Note: the PDK is modified. The flow below ran on ASAP7 with modified .lib files, in which the cells' delays, pin capacitances and power were randomly rescaled. The results are therefore not those of the original ASAP7. The other PDK files (.lef, .gds, wire RC) are unchanged.

**src/rtl/last_beat_tracker.sv**
```systemverilog
// TLAST verdict generator for the GEM rx DMA-to-AXI-Stream path: one last/not-last verdict per previous AW beat.
// Optional statistics counters are enabled with `define LASTBEAT_STATS_EN.

module last_beat_tracker_chk #(
   parameter int ADDR_WIDTH        = 12,
   parameter int BUS_WIDTH         = 32,
   parameter int OUTSTANDING_WIDTH = 2
) (
   input  logic                         clk,
   input  logic                         reset_n,
   input  logic                         i_push,
   input  logic                         i_pop,
   input  logic                         i_full,
   input  logic                         i_beat,
   input  logic [ADDR_WIDTH-1:0]        i_addr,
   input  logic [OUTSTANDING_WIDTH:0]   i_outstanding
);
   localparam logic [ADDR_WIDTH-1:0]        ALIGN_MASK = ADDR_WIDTH'(BUS_WIDTH / 8 - 1);
   localparam logic [OUTSTANDING_WIDTH:0]   MAX_OUT    = (OUTSTANDING_WIDTH + 1)'(2 ** OUTSTANDING_WIDTH);

   a_no_overflow: assert property (@(posedge clk) disable iff (!reset_n)
      !(i_push && i_full && !i_pop));

   a_outstanding_bound: assert property (@(posedge clk) disable iff (!reset_n)
      i_outstanding <= MAX_OUT);

   a_beat_aligned: assert property (@(posedge clk) disable iff (!reset_n)
      !i_beat || ((i_addr & ALIGN_MASK) == '0));
endmodule

module last_beat_tracker #(
   parameter int ADDR_WIDTH        = 12,
   parameter int BUS_WIDTH         = 32,
   parameter int BASE_ADDR         = 0,
   parameter int NUM_BUFS          = 1,
   parameter int BUF_STRIDE        = 2048,
   parameter int OUTSTANDING_WIDTH = 2,
   parameter int OUT_FIFO_DEPTH    = 4
) (
   input  logic                         clk,
   input  logic                         reset_n,
   input  logic [ADDR_WIDTH-1:0]        i_addr_data,
   input  logic                         i_addr_valid,
   output logic                         i_addr_ready,
   input  logic                         i_dma_complete,
   output logic                         o_last,
   output logic                         o_last_valid,
   input  logic                         o_last_ready,
   output logic                         o_err_spurious,
   output logic                         o_err_orphan,
   output logic [OUTSTANDING_WIDTH:0]   o_outstanding,
   output logic [15:0]                  o_stat_pkts,
   output logic [15:0]                  o_stat_spurious
);
   localparam int                CW      = OUTSTANDING_WIDTH + 1;
   localparam logic [CW-1:0]     MAX_OUT = CW'(2 ** OUTSTANDING_WIDTH);
   localparam int                PW      = (OUT_FIFO_DEPTH > 1) ? $clog2(OUT_FIFO_DEPTH) : 1;
   localparam int                FW      = PW + 1;

   logic [CW-1:0]  r_start_cnt;
   logic [CW-1:0]  r_done_cnt;
   logic [CW-1:0]  r_outstanding;
   logic           r_err_spur;
   logic           r_err_orphan;

   logic           r_last;
   logic           r_last_valid;
   logic           r_mem [OUT_FIFO_DEPTH];
   logic [PW-1:0]  r_wr_ptr;
   logic [PW-1:0]  r_rd_ptr;
   logic [FW-1:0]  r_mem_cnt;

   logic           w_beat;
   logic           w_wrap;
   logic           w_o_zero;
   logic           w_o_one;
   logic           w_push;
   logic           w_push_val;
   logic           w_start_inc;
   logic           w_done_inc;
   logic           w_spur;
   logic           w_orphan;
   logic           w_pop;
   logic           w_mem_rd;
   logic           w_mem_wr;
   logic           w_full;
   logic [FW-1:0]  w_count;
   logic [FW-1:0]  w_free;
   logic [CW-1:0]  w_start_nxt;
   logic [CW-1:0]  w_done_nxt;

   // Total occupancy includes the registered head stage; two free slots keep room for a tie-off.
   assign w_count      = r_mem_cnt + {{PW{1'b0}}, r_last_valid};
   assign w_free       = FW'(OUT_FIFO_DEPTH) - w_count;
   assign w_full       = (w_count == FW'(OUT_FIFO_DEPTH));
   assign i_addr_ready = (r_outstanding != MAX_OUT) && (w_free >= FW'(2));
   assign w_beat       = i_addr_valid && i_addr_ready;
   assign w_o_zero     = (r_outstanding == CW'(0));
   assign w_o_one      = (r_outstanding == CW'(1));
   assign w_pop        = r_last_valid && o_last_ready;
   assign w_start_nxt  = r_start_cnt + CW'(w_start_inc);
   assign w_done_nxt   = r_done_cnt + CW'(w_done_inc);

   // Ring-buffer base match: a beat at any buffer base starts a new packet.
   always_comb begin
      w_wrap = 1'b0;
      for (int k = 0; k < NUM_BUFS; k++) begin
         w_wrap = w_wrap | (i_addr_data == ADDR_WIDTH'(BASE_ADDR + k * BUF_STRIDE));
      end
   end

   // Per-cycle event decision, completes taking priority over beats.
   always_comb begin
      w_push      = 1'b0;
      w_push_val  = 1'b0;
      w_start_inc = 1'b0;
      w_done_inc  = 1'b0;
      w_spur      = 1'b0;
      w_orphan    = 1'b0;
      if (i_dma_complete && w_o_zero) begin
         w_spur = 1'b1;
         if (w_beat) begin
            if (w_wrap) begin
               w_start_inc = 1'b1;
            end else begin
               w_orphan = 1'b1;
            end
         end else begin
            w_orphan = 1'b0;
         end
      end else if (i_dma_complete && w_o_one) begin
         w_push     = 1'b1;
         w_push_val = 1'b1;
         w_done_inc = 1'b1;
         if (w_beat) begin
            if (w_wrap) begin
               w_start_inc = 1'b1;
            end else begin
               w_orphan = 1'b1;
            end
         end else begin
            w_orphan = 1'b0;
         end
      end else if (i_dma_complete) begin
         w_done_inc = 1'b1;
         if (w_beat) begin
            w_push      = 1'b1;
            w_push_val  = w_wrap;
            w_start_inc = w_wrap;
         end else begin
            w_push = 1'b0;
         end
      end else if (w_beat) begin
         if (w_o_zero) begin
            if (w_wrap) begin
               w_start_inc = 1'b1;
            end else begin
               w_orphan = 1'b1;
            end
         end else begin
            w_push      = 1'b1;
            w_push_val  = w_wrap;
            w_start_inc = w_wrap;
         end
      end else begin
         w_push = 1'b0;
      end
   end

   // Storage behind the head register is used only when the head is occupied and not being replaced by the push.
   always_comb begin
      w_mem_rd = w_pop && (r_mem_cnt != FW'(0));
      if (w_push && r_last_valid && !(w_pop && (r_mem_cnt == FW'(0)))) begin
         w_mem_wr = !w_full || w_pop;
      end else begin
         w_mem_wr = 1'b0;
      end
   end

   // Packet counters, outstanding count and error pulses.
   always_ff @(posedge clk or negedge reset_n) begin
      if (!reset_n) begin
         r_start_cnt   <= '0;
         r_done_cnt    <= '0;
         r_outstanding <= '0;
         r_err_spur    <= 1'b0;
         r_err_orphan  <= 1'b0;
      end else begin
         r_start_cnt   <= w_start_nxt;
         r_done_cnt    <= w_done_nxt;
         r_outstanding <= w_start_nxt - w_done_nxt;
         r_err_spur    <= w_spur;
         r_err_orphan  <= w_orphan;
      end
   end

   // Registered first-word-fall-through head stage.
   always_ff @(posedge clk or negedge reset_n) begin
      if (!reset_n) begin
         r_last       <= 1'b0;
         r_last_valid <= 1'b0;
      end else if (w_pop) begin
         if (w_mem_rd) begin
            r_last <= r_mem[r_rd_ptr];
         end else if (w_push) begin
            r_last <= w_push_val;
         end else begin
            r_last       <= 1'b0;
            r_last_valid <= 1'b0;
         end
      end else if (!r_last_valid && w_push) begin
         r_last       <= w_push_val;
         r_last_valid <= 1'b1;
      end else begin
         r_last <= r_last;
      end
   end

   // Backing storage and pointers.
   always_ff @(posedge clk or negedge reset_n) begin
      if (!reset_n) begin
         for (int i = 0; i < OUT_FIFO_DEPTH; i++) begin
            r_mem[i] <= 1'b0;
         end
         r_wr_ptr  <= '0;
         r_rd_ptr  <= '0;
         r_mem_cnt <= '0;
      end else begin
         if (w_mem_wr) begin
            r_mem[r_wr_ptr] <= w_push_val;
            r_wr_ptr        <= r_wr_ptr + PW'(1);
         end else begin
            r_wr_ptr <= r_wr_ptr;
         end
         if (w_mem_rd) begin
            r_rd_ptr <= r_rd_ptr + PW'(1);
         end else begin
            r_rd_ptr <= r_rd_ptr;
         end
         r_mem_cnt <= r_mem_cnt + FW'(w_mem_wr) - FW'(w_mem_rd);
      end
   end

   assign o_last         = r_last;
   assign o_last_valid   = r_last_valid;
   assign o_err_spurious = r_err_spur;
   assign o_err_orphan   = r_err_orphan;
   assign o_outstanding  = r_outstanding;

`ifdef LASTBEAT_STATS_EN
   logic [15:0] r_stat_pkts;
   logic [15:0] r_stat_spurious;

   // Saturating statistics: popped LAST verdicts and spurious completes.
   always_ff @(posedge clk or negedge reset_n) begin
      if (!reset_n) begin
         r_stat_pkts     <= 16'h0000;
         r_stat_spurious <= 16'h0000;
      end else begin
         if (w_pop && r_last && (r_stat_pkts != 16'hFFFF)) begin
            r_stat_pkts <= r_stat_pkts + 16'h0001;
         end else begin
            r_stat_pkts <= r_stat_pkts;
         end
         if (w_spur && (r_stat_spurious != 16'hFFFF)) begin
            r_stat_spurious <= r_stat_spurious + 16'h0001;
         end else begin
            r_stat_spurious <= r_stat_spurious;
         end
      end
   end

   assign o_stat_pkts     = r_stat_pkts;
   assign o_stat_spurious = r_stat_spurious;
`else
   assign o_stat_pkts     = 16'h0000;
   assign o_stat_spurious = 16'h0000;
`endif

   last_beat_tracker_chk #(
      .ADDR_WIDTH        (ADDR_WIDTH),
      .BUS_WIDTH         (BUS_WIDTH),
      .OUTSTANDING_WIDTH (OUTSTANDING_WIDTH)
   ) u_chk (
      .clk           (clk),
      .reset_n       (reset_n),
      .i_push        (w_push),
      .i_pop         (w_pop),
      .i_full        (w_full),
      .i_beat        (w_beat),
      .i_addr        (i_addr_data),
      .i_outstanding (r_outstanding)
   );
endmodule

```
**config.mk**
```make
export PLATFORM = asap7
export DESIGN_NAME = last_beat_tracker
export DESIGN_NICKNAME = d
export VERILOG_FILES = /design/src/rtl/last_beat_tracker.sv
export SDC_FILE = /design/constraint.sdc
export NUM_CORES = 1
export LEC_CHECK = 0
export BUFFER_PORTS_ARGS = -buffer_cell BUFx2_ASAP7_75t_R
export CORE_MARGIN = 1
export CORE_UTILIZATION = 50
export CORNER = TC
export CTS_CLUSTER_DIAMETER = 5
export DETAILED_ROUTE_END_ITERATION = 7
export GPL_ROUTABILITY_DRIVEN = 0
export MAX_ROUTING_LAYER = M5
export PLACE_DENSITY = 0.85
export SLEW_MARGIN = 20
export SYNTH_ARGS = -nofsm -noshare
export SYNTH_HDL_FRONTEND = slang
export SYNTH_SLANG_ARGS = --single-unit
export TC_NLDM_LIB_FILES = /design/modified/asap7sc7p5t_AO_RVT_TT_nldm_211120.lib /design/modified/asap7sc7p5t_INVBUF_RVT_TT_nldm_220122.lib /design/modified/asap7sc7p5t_OA_RVT_TT_nldm_211120.lib /design/modified/asap7sc7p5t_SIMPLE_RVT_TT_nldm_211120.lib /design/modified/asap7sc7p5t_SEQ_RVT_TT_nldm_220123.lib
```
**constraint.sdc**
```tcl
# times in ps, capacitances in fF
create_clock -name clk -period 1020 [get_ports clk]
set_input_delay 204 -clock clk [delete_from_list [all_inputs] [get_ports clk]]
set_output_delay 204 -clock clk [all_outputs]
set_load 1 [all_outputs]
```
**asap7_excerpts/config.mk**
```make
# From asap7/config.mk (excerpt)
# The design's config.mk overrides what is set with ?=.
export DONT_USE_CELLS          = *x1p*_ASAP7* *xp*_ASAP7*
export DONT_USE_CELLS          += SDF* ICG*
export PLACE_DENSITY ?= 0.60
export MIN_ROUTING_LAYER       ?= M2
export MIN_CLK_ROUTING_LAYER   ?= M4
export MAX_ROUTING_LAYER       ?= M7
```
**asap7_excerpts/tech.lef**
```lef
# From asap7/lef/asap7_tech_1x_201209.lef (excerpt)
LAYER M1
  TYPE ROUTING ;
  DIRECTION VERTICAL ;
  PITCH 0.036 ;
  WIDTH 0.018 ;
END M1
LAYER M2
  TYPE ROUTING ;
  DIRECTION HORIZONTAL ;
  WIDTH 0.018 ;
  PITCH 0.045 0.036 ;
END M2
LAYER M3
  TYPE ROUTING ;
  DIRECTION VERTICAL ;
  PITCH 0.036 ;
  WIDTH 0.018 ;
END M3
LAYER M4
  TYPE ROUTING ;
  DIRECTION HORIZONTAL ;
  PITCH 0.048 ;
  WIDTH 0.024 ;
END M4
LAYER M5
  TYPE ROUTING ;
  DIRECTION VERTICAL ;
  PITCH 0.048 ;
  WIDTH 0.024 ;
END M5
LAYER M6
  TYPE ROUTING ;
  DIRECTION HORIZONTAL ;
  PITCH 0.064 ;
  WIDTH 0.032 ;
END M6
LAYER M7
  TYPE ROUTING ;
  DIRECTION VERTICAL ;
  PITCH 0.064 ;
  WIDTH 0.032 ;
  TYPE ROUTING ;
  DIRECTION VERTICAL ;
END M7
# From asap7/lef/asap7sc7p5t_28_R_1x_220121a.lef (excerpt)
SITE asap7sc7p5t
  CLASS CORE ;
  SIZE 0.054 BY 0.270 ;
END asap7sc7p5t
```
**asap7_excerpts/setRC.tcl**
```tcl
# From asap7/setRC.tcl (excerpt)
# Resistance in kohm and capacitance in fF, per um of wire. Final timing uses extracted values instead.
set_layer_rc -layer M2 -resistance 4.62311E-02 -capacitance 1.84542E-01
set_layer_rc -layer M3 -resistance 3.63251E-02 -capacitance 1.53955E-01
set_layer_rc -layer M4 -resistance 2.03083E-02 -capacitance 1.89434E-01
set_layer_rc -layer M5 -resistance 1.93005E-02 -capacitance 1.71593E-01
set_layer_rc -layer M6 -resistance 1.18619E-02 -capacitance 1.76146E-01
set_layer_rc -layer M7 -resistance 1.25311E-02 -capacitance 1.47030E-01
set_wire_rc -signal -resistance 3.23151E-02 -capacitance 1.73323E-01
set_wire_rc -clock -resistance 5.13971E-02 -capacitance 1.44549E-01
```
**asap7_excerpts/modified/cells.lib**
```liberty
/* modified .lib (not the original values) */
/* An excerpt, not the whole library; the values are the modified ones that the flow read. Cells:
   for some kinds of gate, the type with the most total area after synthesis of the first run. Some
   cells of the worst setup path after layout of the first run are included. Delay tables are given
   for some arcs of that path, cut to the rows and columns near its slews and loads. Of an arc's
   conditions, only those that set its delay on the path are kept. The other tables are samples, cut
   to their first index points. Units and nominal conditions, the same in each file, are given once.
   Other cells, attributes and tables are omitted. */
/* /design/modified/asap7sc7p5t_AO_RVT_TT_nldm_211120.lib (modified) */
library (asap7sc7p5t_AO_RVT_TT_nldm_211120) {
  delay_model : table_lookup;
  capacitive_load_unit (1,ff);
  leakage_power_unit : "1pW";
  time_unit : "1ps";
  voltage_unit : "1V";
  input_threshold_pct_fall : 50;
  input_threshold_pct_rise : 50;
  nom_voltage : 0.7;
  output_threshold_pct_fall : 50;
  output_threshold_pct_rise : 50;
  slew_lower_threshold_pct_fall : 10;
  slew_lower_threshold_pct_rise : 10;
  slew_upper_threshold_pct_fall : 90;
  slew_upper_threshold_pct_rise : 90;
  lu_table_template (delay_template_7x7_x1) {
    variable_1 : input_net_transition;
    variable_2 : total_output_net_capacitance;
  }
  cell (AOI21x1_ASAP7_75t_R) {
    area : 0.11664;
    leakage_power () {
      value : 110.454;
    }
    pin (Y) {
      direction : output;
      function : "(!A1 * !B) + (!A2 * !B)";
      timing () {
        related_pin : "A1";
        timing_sense : negative_unate;
        timing_type : combinational;
        cell_rise (delay_template_7x7_x1) {
          index_1 ("5, 10");
          index_2 ("0.36, 0.72, 1.44");
          values ( \
            "15.3789, 18.2549, 23.7812", \
            "17.7263, 20.575, 26.1344" \
          );
        }
      }
    }
    pin (A1) {
      direction : input;
      capacitance : 0.956767;
      rise_capacitance : 0.944994;
      fall_capacitance : 0.956767;
    }
    pin (A2) {
      direction : input;
      capacitance : 0.828429;
      rise_capacitance : 0.828429;
      fall_capacitance : 0.82772;
    }
    pin (B) {
      direction : input;
      capacitance : 0.975558;
      rise_capacitance : 0.975558;
      fall_capacitance : 0.973864;
    }
  }
}
/* /design/modified/asap7sc7p5t_INVBUF_RVT_TT_nldm_220122.lib (modified) */
library (asap7sc7p5t_INVBUF_RVT_TT_nldm_211120) {
  lu_table_template (delay_template_7x7_x1) {
    variable_1 : input_net_transition;
    variable_2 : total_output_net_capacitance;
  }
  power_lut_template (power_template_7x7_x1) {
    variable_1 : input_transition_time;
    variable_2 : total_output_net_capacitance;
  }
  cell (BUFx2_ASAP7_75t_R) {
    area : 0.0729;
    leakage_power () {
      value : 76.3986;
    }
    pin (Y) {
      direction : output;
      function : "A";
      timing () {
        related_pin : "A";
        timing_sense : positive_unate;
        timing_type : combinational;
        cell_fall (delay_template_7x7_x1) {
          index_1 ("5, 10, 20");
          index_2 ("1.44, 2.88");
          values ( \
            "25.8566, 30.1248", \
            "28.216, 32.5146", \
            "33.368, 37.5467" \
          );
        }
      }
      internal_power () {
        related_pin : "A";
        rise_power (power_template_7x7_x1) {
          index_1 ("5, 10, 20");
          index_2 ("1.44, 2.88");
          values ( \
            "0.179007, 0.187567", \
            "0.175252, 0.183102", \
            "0.167438, 0.172449" \
          );
        }
      }
    }
    pin (A) {
      direction : input;
      capacitance : 0.475508;
      rise_capacitance : 0.475508;
      fall_capacitance : 0.475465;
    }
  }
  cell (INVx1_ASAP7_75t_R) {
    area : 0.04374;
    leakage_power () {
      value : 38.8807;
    }
    pin (Y) {
      direction : output;
      function : "!A";
      timing () {
        related_pin : "A";
        timing_sense : negative_unate;
        timing_type : combinational;
        cell_rise (delay_template_7x7_x1) {
          index_1 ("20, 40");
          index_2 ("0.72, 1.44, 2.88");
          values ( \
            "12.9844, 17.1008, 23.7044", \
            "17.5727, 23.1824, 31.6244" \
          );
        }
      }
    }
    pin (A) {
      direction : input;
      capacitance : 0.508341;
      rise_capacitance : 0.508341;
      fall_capacitance : 0.508111;
    }
  }
}
/* /design/modified/asap7sc7p5t_OA_RVT_TT_nldm_211120.lib (modified) */
library (asap7sc7p5t_OA_RVT_TT_nldm_211120) {
  lu_table_template (delay_template_7x7_x1) {
    variable_1 : input_net_transition;
    variable_2 : total_output_net_capacitance;
  }
  cell (OA211x2_ASAP7_75t_R) {
    area : 0.11664;
    leakage_power () {
      value : 133.095;
    }
    pin (Y) {
      direction : output;
      function : "(A1 * B * C) + (A2 * B * C)";
      timing () {
        related_pin : "A1";
        timing_sense : positive_unate;
        timing_type : combinational;
        cell_rise (delay_template_7x7_x1) {
          index_1 ("5, 10");
          index_2 ("1.44, 2.88");
          values ( \
            "38.8133, 44.9903", \
            "40.8922, 47.0768" \
          );
        }
      }
    }
    pin (A1) {
      direction : input;
      capacitance : 0.395355;
      rise_capacitance : 0.39133;
      fall_capacitance : 0.395355;
    }
    pin (A2) {
      direction : input;
      capacitance : 0.418695;
      rise_capacitance : 0.418487;
      fall_capacitance : 0.418695;
    }
    pin (B) {
      direction : input;
      capacitance : 0.318988;
      rise_capacitance : 0.318988;
      fall_capacitance : 0.313915;
    }
    pin (C) {
      direction : input;
      capacitance : 0.327608;
      rise_capacitance : 0.327608;
      fall_capacitance : 0.320643;
    }
  }
}
/* /design/modified/asap7sc7p5t_SIMPLE_RVT_TT_nldm_211120.lib (modified) */
library (asap7sc7p5t_SIMPLE_RVT_TT_nldm_211120) {
  lu_table_template (delay_template_7x7_x1) {
    variable_1 : input_net_transition;
    variable_2 : total_output_net_capacitance;
  }
  power_lut_template (power_template_7x7_x1) {
    variable_1 : input_transition_time;
    variable_2 : total_output_net_capacitance;
  }
  cell (AND2x2_ASAP7_75t_R) {
    area : 0.08748;
    pin (Y) {
      direction : output;
      function : "(A * B)";
      timing () {
        related_pin : "B";
        timing_sense : positive_unate;
        timing_type : combinational;
        cell_rise (delay_template_7x7_x1) {
          index_1 ("10, 20");
          index_2 ("1.44, 2.88, 5.76");
          values ( \
            "39.559, 46.3371, 58.1257", \
            "45.2894, 52.0175, 63.841" \
          );
        }
      }
    }
    pin (A) {
      direction : input;
      capacitance : 0.391494;
      rise_capacitance : 0.391494;
      fall_capacitance : 0.380783;
    }
    pin (B) {
      direction : input;
      capacitance : 0.426321;
      rise_capacitance : 0.42608;
      fall_capacitance : 0.426321;
    }
  }
  cell (AND4x1_ASAP7_75t_R) {
    area : 0.10206;
    leakage_power () {
      value : 57.1192;
    }
    pin (Y) {
      direction : output;
      function : "(A * B * C * D)";
    }
    pin (A) {
      direction : input;
      capacitance : 0.481642;
      rise_capacitance : 0.480705;
      fall_capacitance : 0.481642;
    }
    pin (B) {
      direction : input;
      capacitance : 0.447542;
      rise_capacitance : 0.447542;
      fall_capacitance : 0.438347;
    }
    pin (C) {
      direction : input;
      capacitance : 0.444936;
      rise_capacitance : 0.444936;
      fall_capacitance : 0.434233;
    }
    pin (D) {
      direction : input;
      capacitance : 0.459901;
      rise_capacitance : 0.459901;
      fall_capacitance : 0.44939;
    }
  }
  cell (FAx1_ASAP7_75t_R) {
    area : 0.20412;
    leakage_power () {
      value : 201.58;
    }
    pin (CON) {
      direction : output;
      function : "(!A * !B) + (!A * !CI) + (!B * !CI)";
      timing () {
        related_pin : "CI";
        timing_sense : negative_unate;
        timing_type : combinational;
        when : "(A * !B)";
        cell_fall (delay_template_7x7_x1) {
          index_1 ("20, 40, 80");
          index_2 ("0.72, 1.44");
          values ( \
            "21.7181, 26.679", \
            "28.1078, 34.1307", \
            "36.7156, 44.5607" \
          );
        }
      }
    }
    pin (SN) {
      direction : output;
      function : "(A * B * !CI) + (A * !B * CI) + (!A * B * CI) + (!A * !B * !CI)";
    }
    pin (A) {
      direction : input;
      capacitance : 1.37022;
      rise_capacitance : 1.36747;
      fall_capacitance : 1.37022;
    }
    pin (B) {
      direction : input;
      capacitance : 1.49753;
      rise_capacitance : 1.49689;
      fall_capacitance : 1.49753;
    }
    pin (CI) {
      direction : input;
      capacitance : 1.12084;
      rise_capacitance : 1.11922;
      fall_capacitance : 1.12084;
    }
  }
  cell (NAND2x1_ASAP7_75t_R) {
    area : 0.08748;
    leakage_power () {
      value : 75.7255;
    }
    pin (Y) {
      direction : output;
      function : "(!A) + (!B)";
      timing () {
        related_pin : "A";
        timing_sense : negative_unate;
        timing_type : combinational;
        cell_rise (delay_template_7x7_x1) {
          index_1 ("5, 10");
          index_2 ("0.72, 1.44, 2.88");
          values ( \
            "20.2353, 26.0155, 37.2895", \
            "23.5804, 29.5503, 40.7866" \
          );
        }
      }
    }
    pin (A) {
      direction : input;
      capacitance : 0.802048;
      rise_capacitance : 0.802048;
      fall_capacitance : 0.772717;
    }
    pin (B) {
      direction : input;
      capacitance : 0.802168;
      rise_capacitance : 0.800963;
      fall_capacitance : 0.802168;
    }
  }
  cell (NOR2x1_ASAP7_75t_R) {
    area : 0.08748;
    leakage_power () {
      value : 59.0852;
    }
    pin (Y) {
      direction : output;
      function : "(!A * !B)";
      timing () {
        related_pin : "A";
        timing_sense : negative_unate;
        timing_type : combinational;
        cell_rise (delay_template_7x7_x1) {
          index_1 ("5, 10");
          index_2 ("0.72, 1.44");
          values ( \
            "14.434, 18.7974", \
            "16.7724, 21.1703" \
          );
        }
      }
    }
    pin (A) {
      direction : input;
      capacitance : 0.851156;
      rise_capacitance : 0.819182;
      fall_capacitance : 0.851156;
    }
    pin (B) {
      direction : input;
      capacitance : 0.864603;
      rise_capacitance : 0.864603;
      fall_capacitance : 0.862503;
    }
  }
  cell (OR3x1_ASAP7_75t_R) {
    area : 0.08748;
    leakage_power () {
      value : 48.4054;
    }
    pin (Y) {
      direction : output;
      function : "(A) + (B) + (C)";
    }
    pin (A) {
      direction : input;
      capacitance : 0.425886;
      rise_capacitance : 0.425886;
      fall_capacitance : 0.424377;
    }
    pin (B) {
      direction : input;
      capacitance : 0.398205;
      rise_capacitance : 0.390055;
      fall_capacitance : 0.398205;
    }
    pin (C) {
      direction : input;
      capacitance : 0.398411;
      rise_capacitance : 0.389501;
      fall_capacitance : 0.398411;
    }
  }
  cell (OR4x1_ASAP7_75t_R) {
    area : 0.10206;
    pin (Y) {
      direction : output;
      function : "(A) + (B) + (C) + (D)";
      timing () {
        related_pin : "D";
        timing_sense : positive_unate;
        timing_type : combinational;
        cell_fall (delay_template_7x7_x1) {
          index_1 ("5, 10, 20");
          index_2 ("0.72, 1.44");
          values ( \
            "53.1773, 59.08", \
            "54.6427, 60.5271", \
            "57.346, 63.2607" \
          );
        }
      }
    }
    pin (A) {
      direction : input;
      capacitance : 0.429246;
      rise_capacitance : 0.429246;
      fall_capacitance : 0.426599;
    }
    pin (B) {
      direction : input;
      capacitance : 0.397336;
      rise_capacitance : 0.389573;
      fall_capacitance : 0.397336;
    }
    pin (C) {
      direction : input;
      capacitance : 0.394399;
      rise_capacitance : 0.386661;
      fall_capacitance : 0.394399;
    }
    pin (D) {
      direction : input;
      capacitance : 0.408407;
      rise_capacitance : 0.39945;
      fall_capacitance : 0.408407;
    }
  }
  cell (TIEHIx1_ASAP7_75t_R) {
    area : 0.04374;
    leakage_power () {
      value : 0.429648;
    }
    pin (H) {
      direction : output;
      function : "1";
    }
  }
  cell (XNOR2x2_ASAP7_75t_R) {
    area : 0.16038;
    leakage_power () {
      value : 130.095;
    }
    pin (Y) {
      direction : output;
      function : "(A * B) + (!A * !B)";
      internal_power () {
        related_pin : "B";
        when : "!A";
        rise_power (power_template_7x7_x1) {
          index_1 ("5, 10, 20");
          index_2 ("1.44, 2.88");
          values ( \
            "0.607217, 0.616936", \
            "0.602308, 0.611624", \
            "0.595078, 0.604395" \
          );
        }
      }
    }
    pin (A) {
      direction : input;
      capacitance : 0.982382;
      rise_capacitance : 0.978077;
      fall_capacitance : 0.982382;
    }
    pin (B) {
      direction : input;
      capacitance : 0.949751;
      rise_capacitance : 0.949751;
      fall_capacitance : 0.844128;
    }
  }
  cell (XOR2x2_ASAP7_75t_R) {
    area : 0.16038;
    pin (Y) {
      direction : output;
      function : "(A * !B) + (!A * B)";
      timing () {
        related_pin : "B";
        timing_sense : positive_unate;
        timing_type : combinational;
        when : "!A";
        cell_fall (delay_template_7x7_x1) {
          index_1 ("40, 80, 160");
          index_2 ("1.44, 2.88");
          values ( \
            "56.3206, 62.1307", \
            "68.5891, 74.7178", \
            "86.868, 93.4171" \
          );
        }
      }
    }
    pin (A) {
      direction : input;
      capacitance : 0.930045;
      rise_capacitance : 0.847538;
      fall_capacitance : 0.930045;
    }
    pin (B) {
      direction : input;
      capacitance : 0.981751;
      rise_capacitance : 0.981751;
      fall_capacitance : 0.97398;
    }
  }
}
/* /design/modified/asap7sc7p5t_SEQ_RVT_TT_nldm_220123.lib (modified) */
library (asap7sc7p5t_SEQ_RVT_TT_nldm_220123) {
  lu_table_template (delay_template_7x7) {
    variable_1 : input_net_transition;
    variable_2 : total_output_net_capacitance;
  }
  power_lut_template (passive_power_template_7x1) {
    variable_1 : input_transition_time;
  }
  cell (DFFASRHQNx1_ASAP7_75t_R) {
    area : 0.37908;
    leakage_power () {
      value : 144.278;
    }
    pin (QN) {
      direction : output;
      function : "IQN";
      timing () {
        related_pin : "CLK";
        timing_sense : non_unate;
        timing_type : rising_edge;
        cell_rise (delay_template_7x7) {
          index_1 ("5, 10");
          index_2 ("0.72, 1.44, 2.88");
          values ( \
            "54.876, 60.4257, 69.5517", \
            "56.7214, 62.2693, 71.4015" \
          );
        }
      }
    }
    pin (CLK) {
      direction : input;
      capacitance : 0.407351;
      rise_capacitance : 0.407351;
      fall_capacitance : 0.405764;
      internal_power () {
        when : "(!D * !RESETN * !SETN * !QN)";
        rise_power (passive_power_template_7x1) {
          index_1 ("5, 10");
          values ( \
            "0.368479, 0.364469" \
          );
        }
      }
    }
    pin (D) {
      direction : input;
      capacitance : 0.494278;
      rise_capacitance : 0.494278;
      fall_capacitance : 0.491704;
    }
    pin (RESETN) {
      direction : input;
      capacitance : 0.651015;
      rise_capacitance : 0.651015;
      fall_capacitance : 0.648845;
    }
    pin (SETN) {
      direction : input;
      capacitance : 0.949916;
      rise_capacitance : 0.947971;
      fall_capacitance : 0.949916;
    }
    ff (IQN,IQNN) {
      clear : "!SETN";
      clocked_on : "CLK";
      next_state : "!D";
      preset : "!RESETN";
    }
  }
}
```
The following results are with the modified .lib, not the original.
# Word-level counts from Yosys, hierarchy flattened
# Cells that the tools add are included.
[op_classes] n_addsub=9 magnitude_cmp=4 eq_ne=5 n_mux=45 bitwise_logic=2 n_reduce_logical=21
[ops] cell="two-way mux 1 bit" n=42
[ops] cell="adder 3 x 1 -> 3 bit" n=4
[ops] cell="logical NOT 12 bit" n=1
[ops] cell="logical AND 1 bit" n=11
[ops] cell="greater-or-equal comparator 3 bit, second input constant" n=2
[ops] cell="logical NOT 3 bit" n=2
[ops] cell="inverter 2 -> 3 bit" n=2
[ops] cell="adder 2 x 1 -> 2 bit, second input constant" n=2
[ops] cell="bitwise mux 4 bit" n=1
[ops] cell="!= test 2 bit, second input constant" n=2
[ops] cell="equality test 3 x 1 -> 1 bit, second input constant" n=1
[ops] cell="equality test 3 bit, second input constant" n=1
[ops] cell="greater-or-equal comparator 3 x 2 -> 1 bit, second input constant" n=1
[ops] cell="logical NOT 1 bit" n=3
[ops] cell="< comparator 3 x 1 -> 1 bit, second input constant" n=1
[ops] cell="!= test 3 bit, second input constant" n=1
[ops] cell="AND reduction 3 bit" n=1
[ops] cell="nonzero test 3 bit" n=1
[ops] cell="subtractor 3 x 1 -> 3 bit" n=1
[ops] cell="subtractor 3 bit" n=1
[ops] cell="subtractor 3 bit, first input constant" n=1
[ops] cell="binary-select mux 1 bit (select 2 bit)" n=1
[ops] cell="demux 1 bit (select 2 bit)" n=1
[ops] cell="nonzero test 2 bit" n=1
[ops] cell="logical OR 1 bit" n=1
[totals] regBits=24 in_bits=17 out_inout_bits=40 word_cells=100

# Longest topological paths before layout
# Gate-level depths: netlist of the first run.
[depth] word_depth=14 mapped_depth=10 mapped_depth_nobuf=9

# Worst setup path before layout of the first run
# Ideal clock, no wire load.
[synth_path] path_kind="input to register" from="input i_addr_data[4]" to="register r_outstanding[2], in the netlist o_outstanding[2]" arrival_ps=596.5 required_time_ps=991.2 setup_slack_ps=394.7 path_stages=9 path_cell_list="OR4x1 > OR3x1 > OR4x1 > XOR2x2 > INVx1 > AND2x2 > FAx1 > XOR2x2 > XNOR2x1"
[synth_via] elab_chain_len=9 elab_cells_between_ends=11
[synth_rtl] element="from (decl)" line="42" rtl="input logic [ADDR_WIDTH-1:0] i_addr_data,"
[synth_rtl] element="logical NOT 12 bit *" line="108" rtl="w_wrap = w_wrap | (i_addr_data == ADDR_WIDTH'(BASE_ADDR + k * BUF_STRIDE));"
[synth_rtl] element="two-way mux 1 bit" line="123, 136, 155"
[synth_rtl] element="two-way mux 1 bit" line="154" rtl="if (w_o_zero) begin"
[synth_rtl] element="two-way mux 1 bit" line="153" rtl="end else if (w_beat) begin"
[synth_rtl] element="two-way mux 1 bit" line="144" rtl="end else if (i_dma_complete) begin"
[synth_rtl] element="two-way mux 1 bit" line="131" rtl="end else if (i_dma_complete && w_o_one) begin"
[synth_rtl] element="two-way mux 1 bit *" line="120" rtl="if (i_dma_complete && w_o_zero) begin"
[synth_rtl] element="adder 3 x 1 -> 3 bit *" line="101" rtl="assign w_start_nxt = r_start_cnt + CW'(w_start_inc);"
[synth_rtl] element="net w_start_nxt[0]" line="89" rtl="logic [CW-1:0] w_start_nxt;"
[synth_rtl] element="subtractor 3 bit *" line="191" rtl="r_outstanding <= w_start_nxt - w_done_nxt;"
[synth_rtl] element="to (signal assigned)" line="191"
[synth_rtl] element="to (decl)" line="62" rtl="logic [CW-1:0] r_outstanding;"
# Mark *: on every way through the listed nets, which the timed path passes. The rest lies on a longest branch.
# A chain may end at the register's enable or synchronous reset.

# Worst setup path after layout of the first run
# Same ends and word-level chain as after synthesis.

# Use of the excerpt's cells after synthesis of the first run
[synth_cells_by_type] cell="DFFASRHQNx1" n=24 total_area_um2=9.098
[synth_cells_by_type] cell="BUFx2" n=36 total_area_um2=2.624
[synth_cells_by_type] cell="XNOR2x2" n=7 total_area_um2=1.123
[synth_cells_by_type] cell="XOR2x2" n=6 total_area_um2=0.962
[synth_cells_by_type] cell="INVx1" n=20 total_area_um2=0.875
[synth_cells_by_type] cell="OR3x1" n=7 total_area_um2=0.612
[synth_cells_by_type] cell="AOI21x1" n=5 total_area_um2=0.583
[synth_cells_by_type] cell="OA211x2" n=5 total_area_um2=0.583
[synth_cells_by_type] cell="NOR2x1" n=6 total_area_um2=0.525
[synth_cells_by_type] cell="AND4x1" n=5 total_area_um2=0.510
[synth_cells_by_type] cell="OR4x1" n=5 total_area_um2=0.510
[synth_cells_by_type] cell="FAx1" n=2 total_area_um2=0.408
[synth_cells_by_type] cell="AND2x2" n=4 total_area_um2=0.350
[synth_cells_by_type] cell="NAND2x1" n=4 total_area_um2=0.350
[synth_cells_by_type] cell="TIEHIx1" n=1 total_area_um2=0.044
[synth_cells_by_type] cell="other types (17)" n=31 total_area_um2=3.470
[synth_cells_by_type] cell="all cells" n=168 total_area_um2=22.628

# Worst setup path after layout of the first run, arc by arc
# With extracted wires. A load is pins plus wire; the timer also models wire resistance, so a delay can differ from the table's value at that load.
[layout_launch] path_kind="input to register" port_arrival_ps=204.0
[layout_path_arcs] cell="BUFx2" arc="A -> Y" edges="fall -> fall" input_wire_delay_ps=0.1 in_slew_ps=0.2 fanout=1 load_fF=0.52 cell_delay_ps=20.9
[layout_path_arcs] cell="OR4x1" arc="D -> Y" edges="fall -> fall" input_wire_delay_ps=0.0 in_slew_ps=9.2 fanout=1 load_fF=0.53 cell_delay_ps=52.9
[layout_path_arcs] cell="OR3x1" arc="C -> Y" edges="fall -> fall" input_wire_delay_ps=0.0 in_slew_ps=18.0 fanout=2 load_fF=0.99 cell_delay_ps=46.5
[layout_path_arcs] cell="OR4x1" arc="C -> Y" edges="fall -> fall" input_wire_delay_ps=0.1 in_slew_ps=19.9 fanout=4 load_fF=3.29 cell_delay_ps=74.2
[layout_path_arcs] cell="XOR2x2" arc="B -> Y" edges="fall -> fall" input_wire_delay_ps=0.4 in_slew_ps=47.1 fanout=3 load_fF=2.35 cell_delay_ps=62.1
[layout_path_arcs] cell="INVx1" arc="A -> Y" edges="fall -> rise" input_wire_delay_ps=0.1 in_slew_ps=25.0 fanout=1 load_fF=0.44 cell_delay_ps=12.4
[layout_path_arcs] cell="AND2x2" arc="B -> Y" edges="rise -> rise" input_wire_delay_ps=0.0 in_slew_ps=12.8 fanout=1 load_fF=1.16 cell_delay_ps=39.9
[layout_path_arcs] cell="FAx1" arc="CI -> CON" edges="rise -> fall" input_wire_delay_ps=0.1 in_slew_ps=20.4 fanout=1 load_fF=1.03 cell_delay_ps=24.0
[layout_path_arcs] cell="XOR2x2" arc="A -> Y" edges="fall -> rise" input_wire_delay_ps=0.1 in_slew_ps=31.9 fanout=1 load_fF=1.55 cell_delay_ps=64.7
[layout_path_arcs] cell="XNOR2x1" arc="B -> Y" edges="rise -> rise" input_wire_delay_ps=0.1 in_slew_ps=21.5 fanout=1 load_fF=0.54 cell_delay_ps=36.2
[layout_capture] arrival_ps=638.7 required_time_ps=1066.2 setup_slack_ps=427.6

The following results are with the modified .lib, not the original.
==> qor.csv, run 1 <==
stage,metric,value,unit
cts,cts_root_buf,BUFx2,
critical_path,cp.required,1066,ps
sta,finalHoldViolations,0,
sta,slew_headroom,0.552,
cts,h-tree-depth,1,
floorplanning,rows,24,
critical_path,end_kind,register,
cts,post-cts-setup-buffers,0,
cts,postCtsResizedCells,0,
sta,tns,0,ps
sta,worstMarginPinSlew,143,ps
detailed_routing,detail_route.wl_per_cell,1.38,um
sta,min_period,592,ps
placement,io_buffer_count,24,
cells_and_area,mostFrequentLayoutCells,"TIELOx1, BUFx2, DFFASRHQNx1, TIEHIx1, INVx1",
sta,final.setup_skew,5.60,ps
logic_synthesis,ys_seq_elements,24,
power_and_ir_drop,vdd_drop_max,1.39,mV
flow_run,maxCapViolCount,0,
critical_path,reg2reg_depth,9,
cells_and_area,layout_commonest_cell,TIELOx1,
global_route,grt_use_total,0.0776,
critical_path,crit_type,input pin to register,
cts,cts_sinks,24,
logic_synthesis,syn_avg_cell_area,0.135,um2
detailed_routing,num_vias,1424,
floorplanning,die_y,8.73,um
global_route,overflow,0,
logic_synthesis,synth_cell_types,32,
critical_path,arrival,639,ps
sta,maxSlewViolCount,0,
sta,min_period_over_period,0.581,
hold_path,hold_end,r_mem[1],
cells_and_area,fin_area,25.7,um2
logic_synthesis,synth_cells,168,
logic_synthesis,syn_area,22.6,um2
cts,cts_tree,built,
cells_and_area,drive_gt1_frac,0.311,
critical_path,cp_top_family,simple AND/OR/NAND/NOR gates,
critical_path,r2r-start,o_outstanding[0],
detailed_routing,drcViolationCount,0,
power_and_ir_drop,p_leak,9.56,nW
sta,rsz0062_at_grt,no,
floorplanning,core_area,43.4,um2
critical_path,crit_fanout,4,
critical_path,rrSetupSlack,495,ps
hold_path,hold_path_depth,1,
logic_synthesis,synth_warnings,1,
hold_path,worstHoldStart,r_mem[1],
cts,clock_latency,67,ps
cells_and_area,syn2layout_area_growth,13.5,%
logic_synthesis,ys_seq_area_frac,0.402,
critical_path,cp-start-kind,input pin,
critical_path,cp.buffers_inverters,2,
critical_path,crit_path_cell_trace,"BUFx2, OR4x1, OR3x1, OR4x1, XOR2x2, INVx1, AND2x2, FAx1, XOR2x2, XNOR2x1",
critical_path,crit_slowest_cell,OR4x1,
placement,place_area,25.3,um2
cells_and_area,nets,232,
placement,post-dp-hpwl,302,um
hold_path,hp-class,register to register,
cts,holdBufCountCts,0,
global_route,grt_max_degree,25,
detailed_routing,vias_per_cell,5.48,
detailed_routing,dr.pass1.iters,2,
critical_path,slowest_delay,74,ps
sta,setup_viol,0,
global_route,grt_pass1_vias,1390,
cells_and_area,n_antenna_cell,0,
sta,fmax,1690,MHz
floorplanning,fp.dieArea,76.2,um2
floorplanning,die_w,8.73,um
cts,clockBufferDepth,2,
cts,path_clk_slew,51,ps
floorplanning,io_pins,57,
critical_path,r2r-end,o_outstanding[2],
detailed_routing,drt_iter0_markers,15,
detailed_routing,wl,358,um
floorplanning,initial_core_util,0.522,
detailed_routing,drtAntennaViolNets,0,
global_route,grt_pass1_wl,596,um
outcome,status,"complete, no violations",
cts,cts_made_buffers,3,
power_and_ir_drop,pwr_density_cell,6680,mW/mm2
-- cells by family (layout without fill, tap and decap cells) --
logic type | count (synthesis) | after routing | share of synthesized area
AND/OR/NAND/NOR | 41 | 41 | 0.172
AO/OA/AOI/OAI | 25 | 25 | 0.130
other | 2 | 56 | 0.00387
adder cells (fa/ha/maj) | 2 | 2 | 0.0180
flip-flops | 24 | 24 | 0.402
XOR/XNOR | 14 | 14 | 0.0999
buffers and inverters | 60 | 50 | 0.174
-- registers in the layout (all words and copies together), names as in the netlist --
register	count
o_err_orphan	1
o_err_spurious	1
o_last	1
o_last_valid	1
o_outstanding	3
r_done_cnt	3
r_mem	4
r_mem_cnt	3
r_rd_ptr	2
r_start_cnt	3
r_wr_ptr	2
-- worst max path at each step --
stage	endpoint	slack (ps)	start	cells past startpoint
after floorplan	o_outstanding[2]	395	i_addr_data[4]	9
after global placement	o_outstanding[2]	361	i_addr_data[4]	10
after detailed placement	o_outstanding[2]	356	i_addr_data[4]	10
after CTS	o_outstanding[2]	432	i_addr_data[4]	10
after global routing	o_outstanding[2]	421	i_addr_data[5]	10
final	o_outstanding[2]	428	i_addr_data[4]	10
-- stage by stage --
stage	utilization	setup slack, ps	cells	power, mW	hold slack (ps)
finish	0.592	428	260	0.171	72.6
global route	0.592	421	260	0.178	76.2
CTS	0.592	432	260	0.172	73.9
detailed placement	0.583	356	256	0.159	75.4
global placement	0.583	361	256	0.158	72.6
floorplan	-	395	222	0.152	69.1
-- cells in the mapped netlist --
library cell  number  area, um2
FAx1               2      0.408
XOR2x2             6      0.962
OA211x2            5      0.583
BUFx6f             1      0.146
AND2x2             4      0.350
OR3x1              7      0.612
OAI21x1            3      0.350
AO221x2            2      0.321
BUFx3              1     0.0875
XNOR2x2            7       1.12
TIEHIx1            1     0.0437
AND4x2             1      0.117
XNOR2x1            1      0.175
OR4x2              2      0.233
NAND2x1            4      0.350
OR2x2              3      0.262
TIELOx1            1     0.0437
DFFASRHQNx1       24       9.10
AO21x1             4      0.350
AND4x1             5      0.510
OR4x1              5      0.510
AND2x4             1      0.146
INVx1             20      0.875
INVx2              1     0.0583
OR3x2              1      0.102
AOI21x1            5      0.583
BUFx2             36       2.62
AND3x1             2      0.175
OA21x2             4      0.408
NOR2x1             6      0.525
AOI211x1           2      0.350
INVx8              1      0.146
-- cell type report --
cell class | instances | area [um2]
Sequential cell | 24 | 9.10
Clock buffer | 4 | 0.394
Fill cell | 217 | 17.7
Tap cell | 48 | 1.40
Multi-Input combinational cell | 82 | 9.51
Tie cell | 56 | 2.45
Timing Repair Buffer | 24 | 1.75
Inverter | 22 | 1.08
-- power breakdown --
group	internal (mW)	switching, mW
registers	0.0625	0.0127
logic	0.0517	0.0305
clock network	0.00651	0.00756
total	0.121	0.0508
-- routing by layer --
layer | up-vias | share of wire | routed length (um) | track usage
M5 | 0 | 0.081 | 29 | 0.0325
M6 | 0 | 0 | 0 | -
M4 | 46 | 0.095 | 34 | 0.0182
M3 | 116 | 0.51 | 183 | 0.127
M1 | 540 | - | - | -
M7 | - | 0 | 0 | -
M2 | 722 | 0.31 | 111 | 0.113
No activity file was read; power rests on OpenSTA's default activity.
==> run 2: changes to the inputs <==
--- a/config.mk
+++ b/config.mk
@@ -5,6 +5,7 @@
 export SDC_FILE = /design/constraint.sdc
 export NUM_CORES = 1
 export LEC_CHECK = 0
+export ABC_AREA = 1
 export BUFFER_PORTS_ARGS = -buffer_cell BUFx2_ASAP7_75t_R
 export CORE_MARGIN = 1
 export CORE_UTILIZATION = 50
@@ -13,7 +14,7 @@
 export DETAILED_ROUTE_END_ITERATION = 7
 export GPL_ROUTABILITY_DRIVEN = 0
 export MAX_ROUTING_LAYER = M5
-export PLACE_DENSITY = 0.85
+export PLACE_DENSITY = 0.84
 export SLEW_MARGIN = 20
 export SYNTH_ARGS = -nofsm -noshare
 export SYNTH_HDL_FRONTEND = slang
==> constraint.sdc (replaced) <==
# times in ps, capacitances in fF
create_clock -name clk -period 594 [get_ports clk]
set_input_delay 118.8 -clock clk [delete_from_list [all_inputs] [get_ports clk]]
set_output_delay 118.8 -clock clk [all_outputs]
set_load 1 [all_outputs]
The following results are with the modified .lib, not the original.
==> run 2 against run 1 <==
Against the previous run: core utilization increased by 0.89 points; synthesized cell count increased by 17%; count of clock-buffer cells in the layout down 1; critical path depth rose by 3; flip-flop and latch count unchanged; die area is 7.9% higher; clock skew grew 0.28 ps; total power grew 71%; via count increased by 6.2%; register-to-register slack got worse by 460 ps; sequential power grew 57%; final cell count increased by 14%; critical endpoint unchanged.
==> qor.csv, run 2 <==
stage,metric,value,unit
cts,cts_root_buf,BUFx2,
global_route,grt_max_degree,25,
logic_synthesis,syn_area,25.0,um2
power_and_ir_drop,p_total,0.293,mW
cells_and_area,n_antenna_cell,0,
cts,clockBufferDepth,2,
sta,worstMarginPinSlew,133,ps
logic_synthesis,yosysTopAreaCell,DFFASRHQNx1,
sta,min_period,563,ps
logic_synthesis,synth_commonest_cells,"BUFx2, INVx1, DFFASRHQNx1",
global_route,grt_pass1_wl,624,um
floorplanning,rows,25,
logic_synthesis,ys.flop_type,DFFASRHQNx1,
detailed_routing,wl,372,um
cells_and_area,multi_input_area,11.3,um2
detailed_routing,dr.pass1.iters,2,
logic_synthesis,synth_warnings,1,
placement,placed_cells,293,
placement,post-dp-hpwl,321,um
logic_synthesis,synth_area_leaders,"DFFASRHQNx1, BUFx2, NOR2x1, OAI21x1, INVx1",
detailed_routing,drcViolationCount,0,
critical_path,arrival,615,ps
cells_and_area,n_fill_cell,246,
power_and_ir_drop,p_leak,11.4,nW
logic_synthesis,synth_most_common_cell,BUFx2,
sta,min_period_over_period,0.948,
critical_path,r2r-start,o_last_valid,
sta,maxSlewViolCount,0,
sta,tns,0,ps
cts,holdBufCountCts,0,
cells_and_area,syn2layout_area_growth,14.0,%
floorplanning,die_w,9.07,um
cells_and_area,nets,267,
cts,post-cts-setup-buffers,0,
cts,postCtsResizedCells,0,
cts,cts_sinks,24,
cts,cts_made_buffers,3,
placement,place_area,28.2,um2
cells_and_area,largest_reg_flops,4,
logic_synthesis,syn_avg_cell_area,0.127,um2
logic_synthesis,ys_seq_elements,24,
critical_path,cp.required,646,ps
detailed_routing,detail_route.wl_per_cell,1.26,um
outcome,status,"complete, no violations",
sta,slew_headroom,0.585,
cells_and_area,top_register,r_mem,
global_route,grt_pass1_vias,1538,
detailed_routing,dr_wl_m4,32,um
cells_and_area,layout_commonest_cell,INVx1,
cts,path_clk_slew,50,ps
detailed_routing,num_vias,1512,
logic_synthesis,yosysTopAreaCellShare,0.364,
cells_and_area,mostFrequentLayoutCells,"INVx1, TIELOx1, BUFx2, DFFASRHQNx1, TIEHIx1",
detailed_routing,wl_m3,180,um
logic_synthesis,ys_seq_area_frac,0.364,
detailed_routing,drt_iter0_markers,12,
cts,clock_latency,67,ps
detailed_routing,drt-m2-wl,118,um
placement,post-place-ws,20.2,ps
global_route,overflow,0,
logic_synthesis,synth_cells,197,
detailed_routing,vias_per_cell,5.11,
sta,rsz0062_at_grt,no,
hold_path,worstHoldStart,r_mem[3],
critical_path,startpoint,o_last_valid,
floorplanning,initial_core_util,0.527,
detailed_routing,routed.top_layer,M5,
power_and_ir_drop,pwr_density_cell,10300,mW/mm2
cells_and_area,fin_area,28.5,um2
power_and_ir_drop,vdd_drop_max,2.12,mV
cells_and_area,instances_no_fill,296,
sta,finalHoldViolations,0,
logic_synthesis,async_reset_ff_frac,1.00,
sta,fmax,1780,MHz
floorplanning,fp.dieArea,82.2,um2
cts,cts_tree,built,
critical_path,end_kind,register,
hold_path,hp-class,register to register,
cells_and_area,seqCellArea,9.10,um2
critical_path,crit_fanout,4,
cells_and_area,drive_gt1_frac,0.256,
critical_path,cp-start-kind,register,
flow_run,maxCapViolCount,0,
sta,final.setup_skew,5.88,ps
critical_path,crit_type,register to register,
sta,layout_setup_ws,30.9,ps
sta,setup_viol,0,
floorplanning,core_area,47.4,um2
placement,io_buffer_count,24,
floorplanning,die_y,9.07,um
floorplanning,io_pins,57,
global_route,grt_use_total,0.0779,
detailed_routing,drtAntennaViolNets,0,
cts,h-tree-depth,1,
logic_synthesis,synth_cell_types,27,
[run 2: metal layers]
layer  up-vias  GRT usage
M1         595          -
M2         788      0.116
M3          86      0.117
M4          43     0.0217
M5           0     0.0411
M6           0          -
M7           -          -
[run 2: path summary, 6_finish.rpt]
| kind | cells after the start | slack (ps) | to |
|---|---|---|---|
| worst min-delay path | 1 | 64 | r_mem[3] |
| worst max register to register | 13 | 31 | o_outstanding[2] |
| worst max-delay path | 13 | 31 | o_outstanding[2] |
| max in group asynchronous | 1 | 495 | r_start_cnt[2] |
| min in group asynchronous | 1 | 69 | r_mem_cnt[0] |
| worst min register to register | 1 | 64 | r_mem[3] |
[run 2: critical path: stages, from the launching register on]
cell	delay, ps
DFFASRHQNx1	90
NAND2x1	50
NOR2x1	31
OAI21x1	39
NOR2x2	34
NAND2x1	44
XOR2x2	61
INVx1	15
NAND2x1	17
INVx1	15
FAx1	30
XOR2x2	71
OAI21x1	19
NAND2x1	31
[run 2: report_power, final]
group          internal [mW]  total, mW  switching [mW]
Sequential             0.101      0.118          0.0165
Combinational         0.0820      0.157          0.0752
Clock                0.00540     0.0179          0.0125
[run 2: kinds of logic after synthesis]
family | after synthesis | synth area share
AO/OA/AOI/OAI | 27 | 0.121
buffers and inverters | 74 | 0.178
adder cells (fa/ha/maj) | 2 | 0.0163
AND/OR/NAND/NOR | 56 | 0.240
XOR/XNOR | 12 | 0.0771
other | 2 | 0.00350
flip-flops | 24 | 0.364
[run 2: area by class of cell]
type,count,area share
Timing Repair Buffer,26,0.0676
Tie cell,56,0.0861
Clock buffer,3,0.00768
Inverter,40,0.0692
Multi-Input combinational cell,97,0.399
Tap cell,50,0.0512
Sequential cell,24,0.320
[run 2: stage by stage]
stage           util  hold slack [ps]
2_1_floorplan      -             61.6
3_3_place_gp   0.596             64.9
3_5_place_dp   0.596             65.9
4_1_cts        0.601             64.4
5_1_grt        0.601             67.5
6_report       0.601             64.0
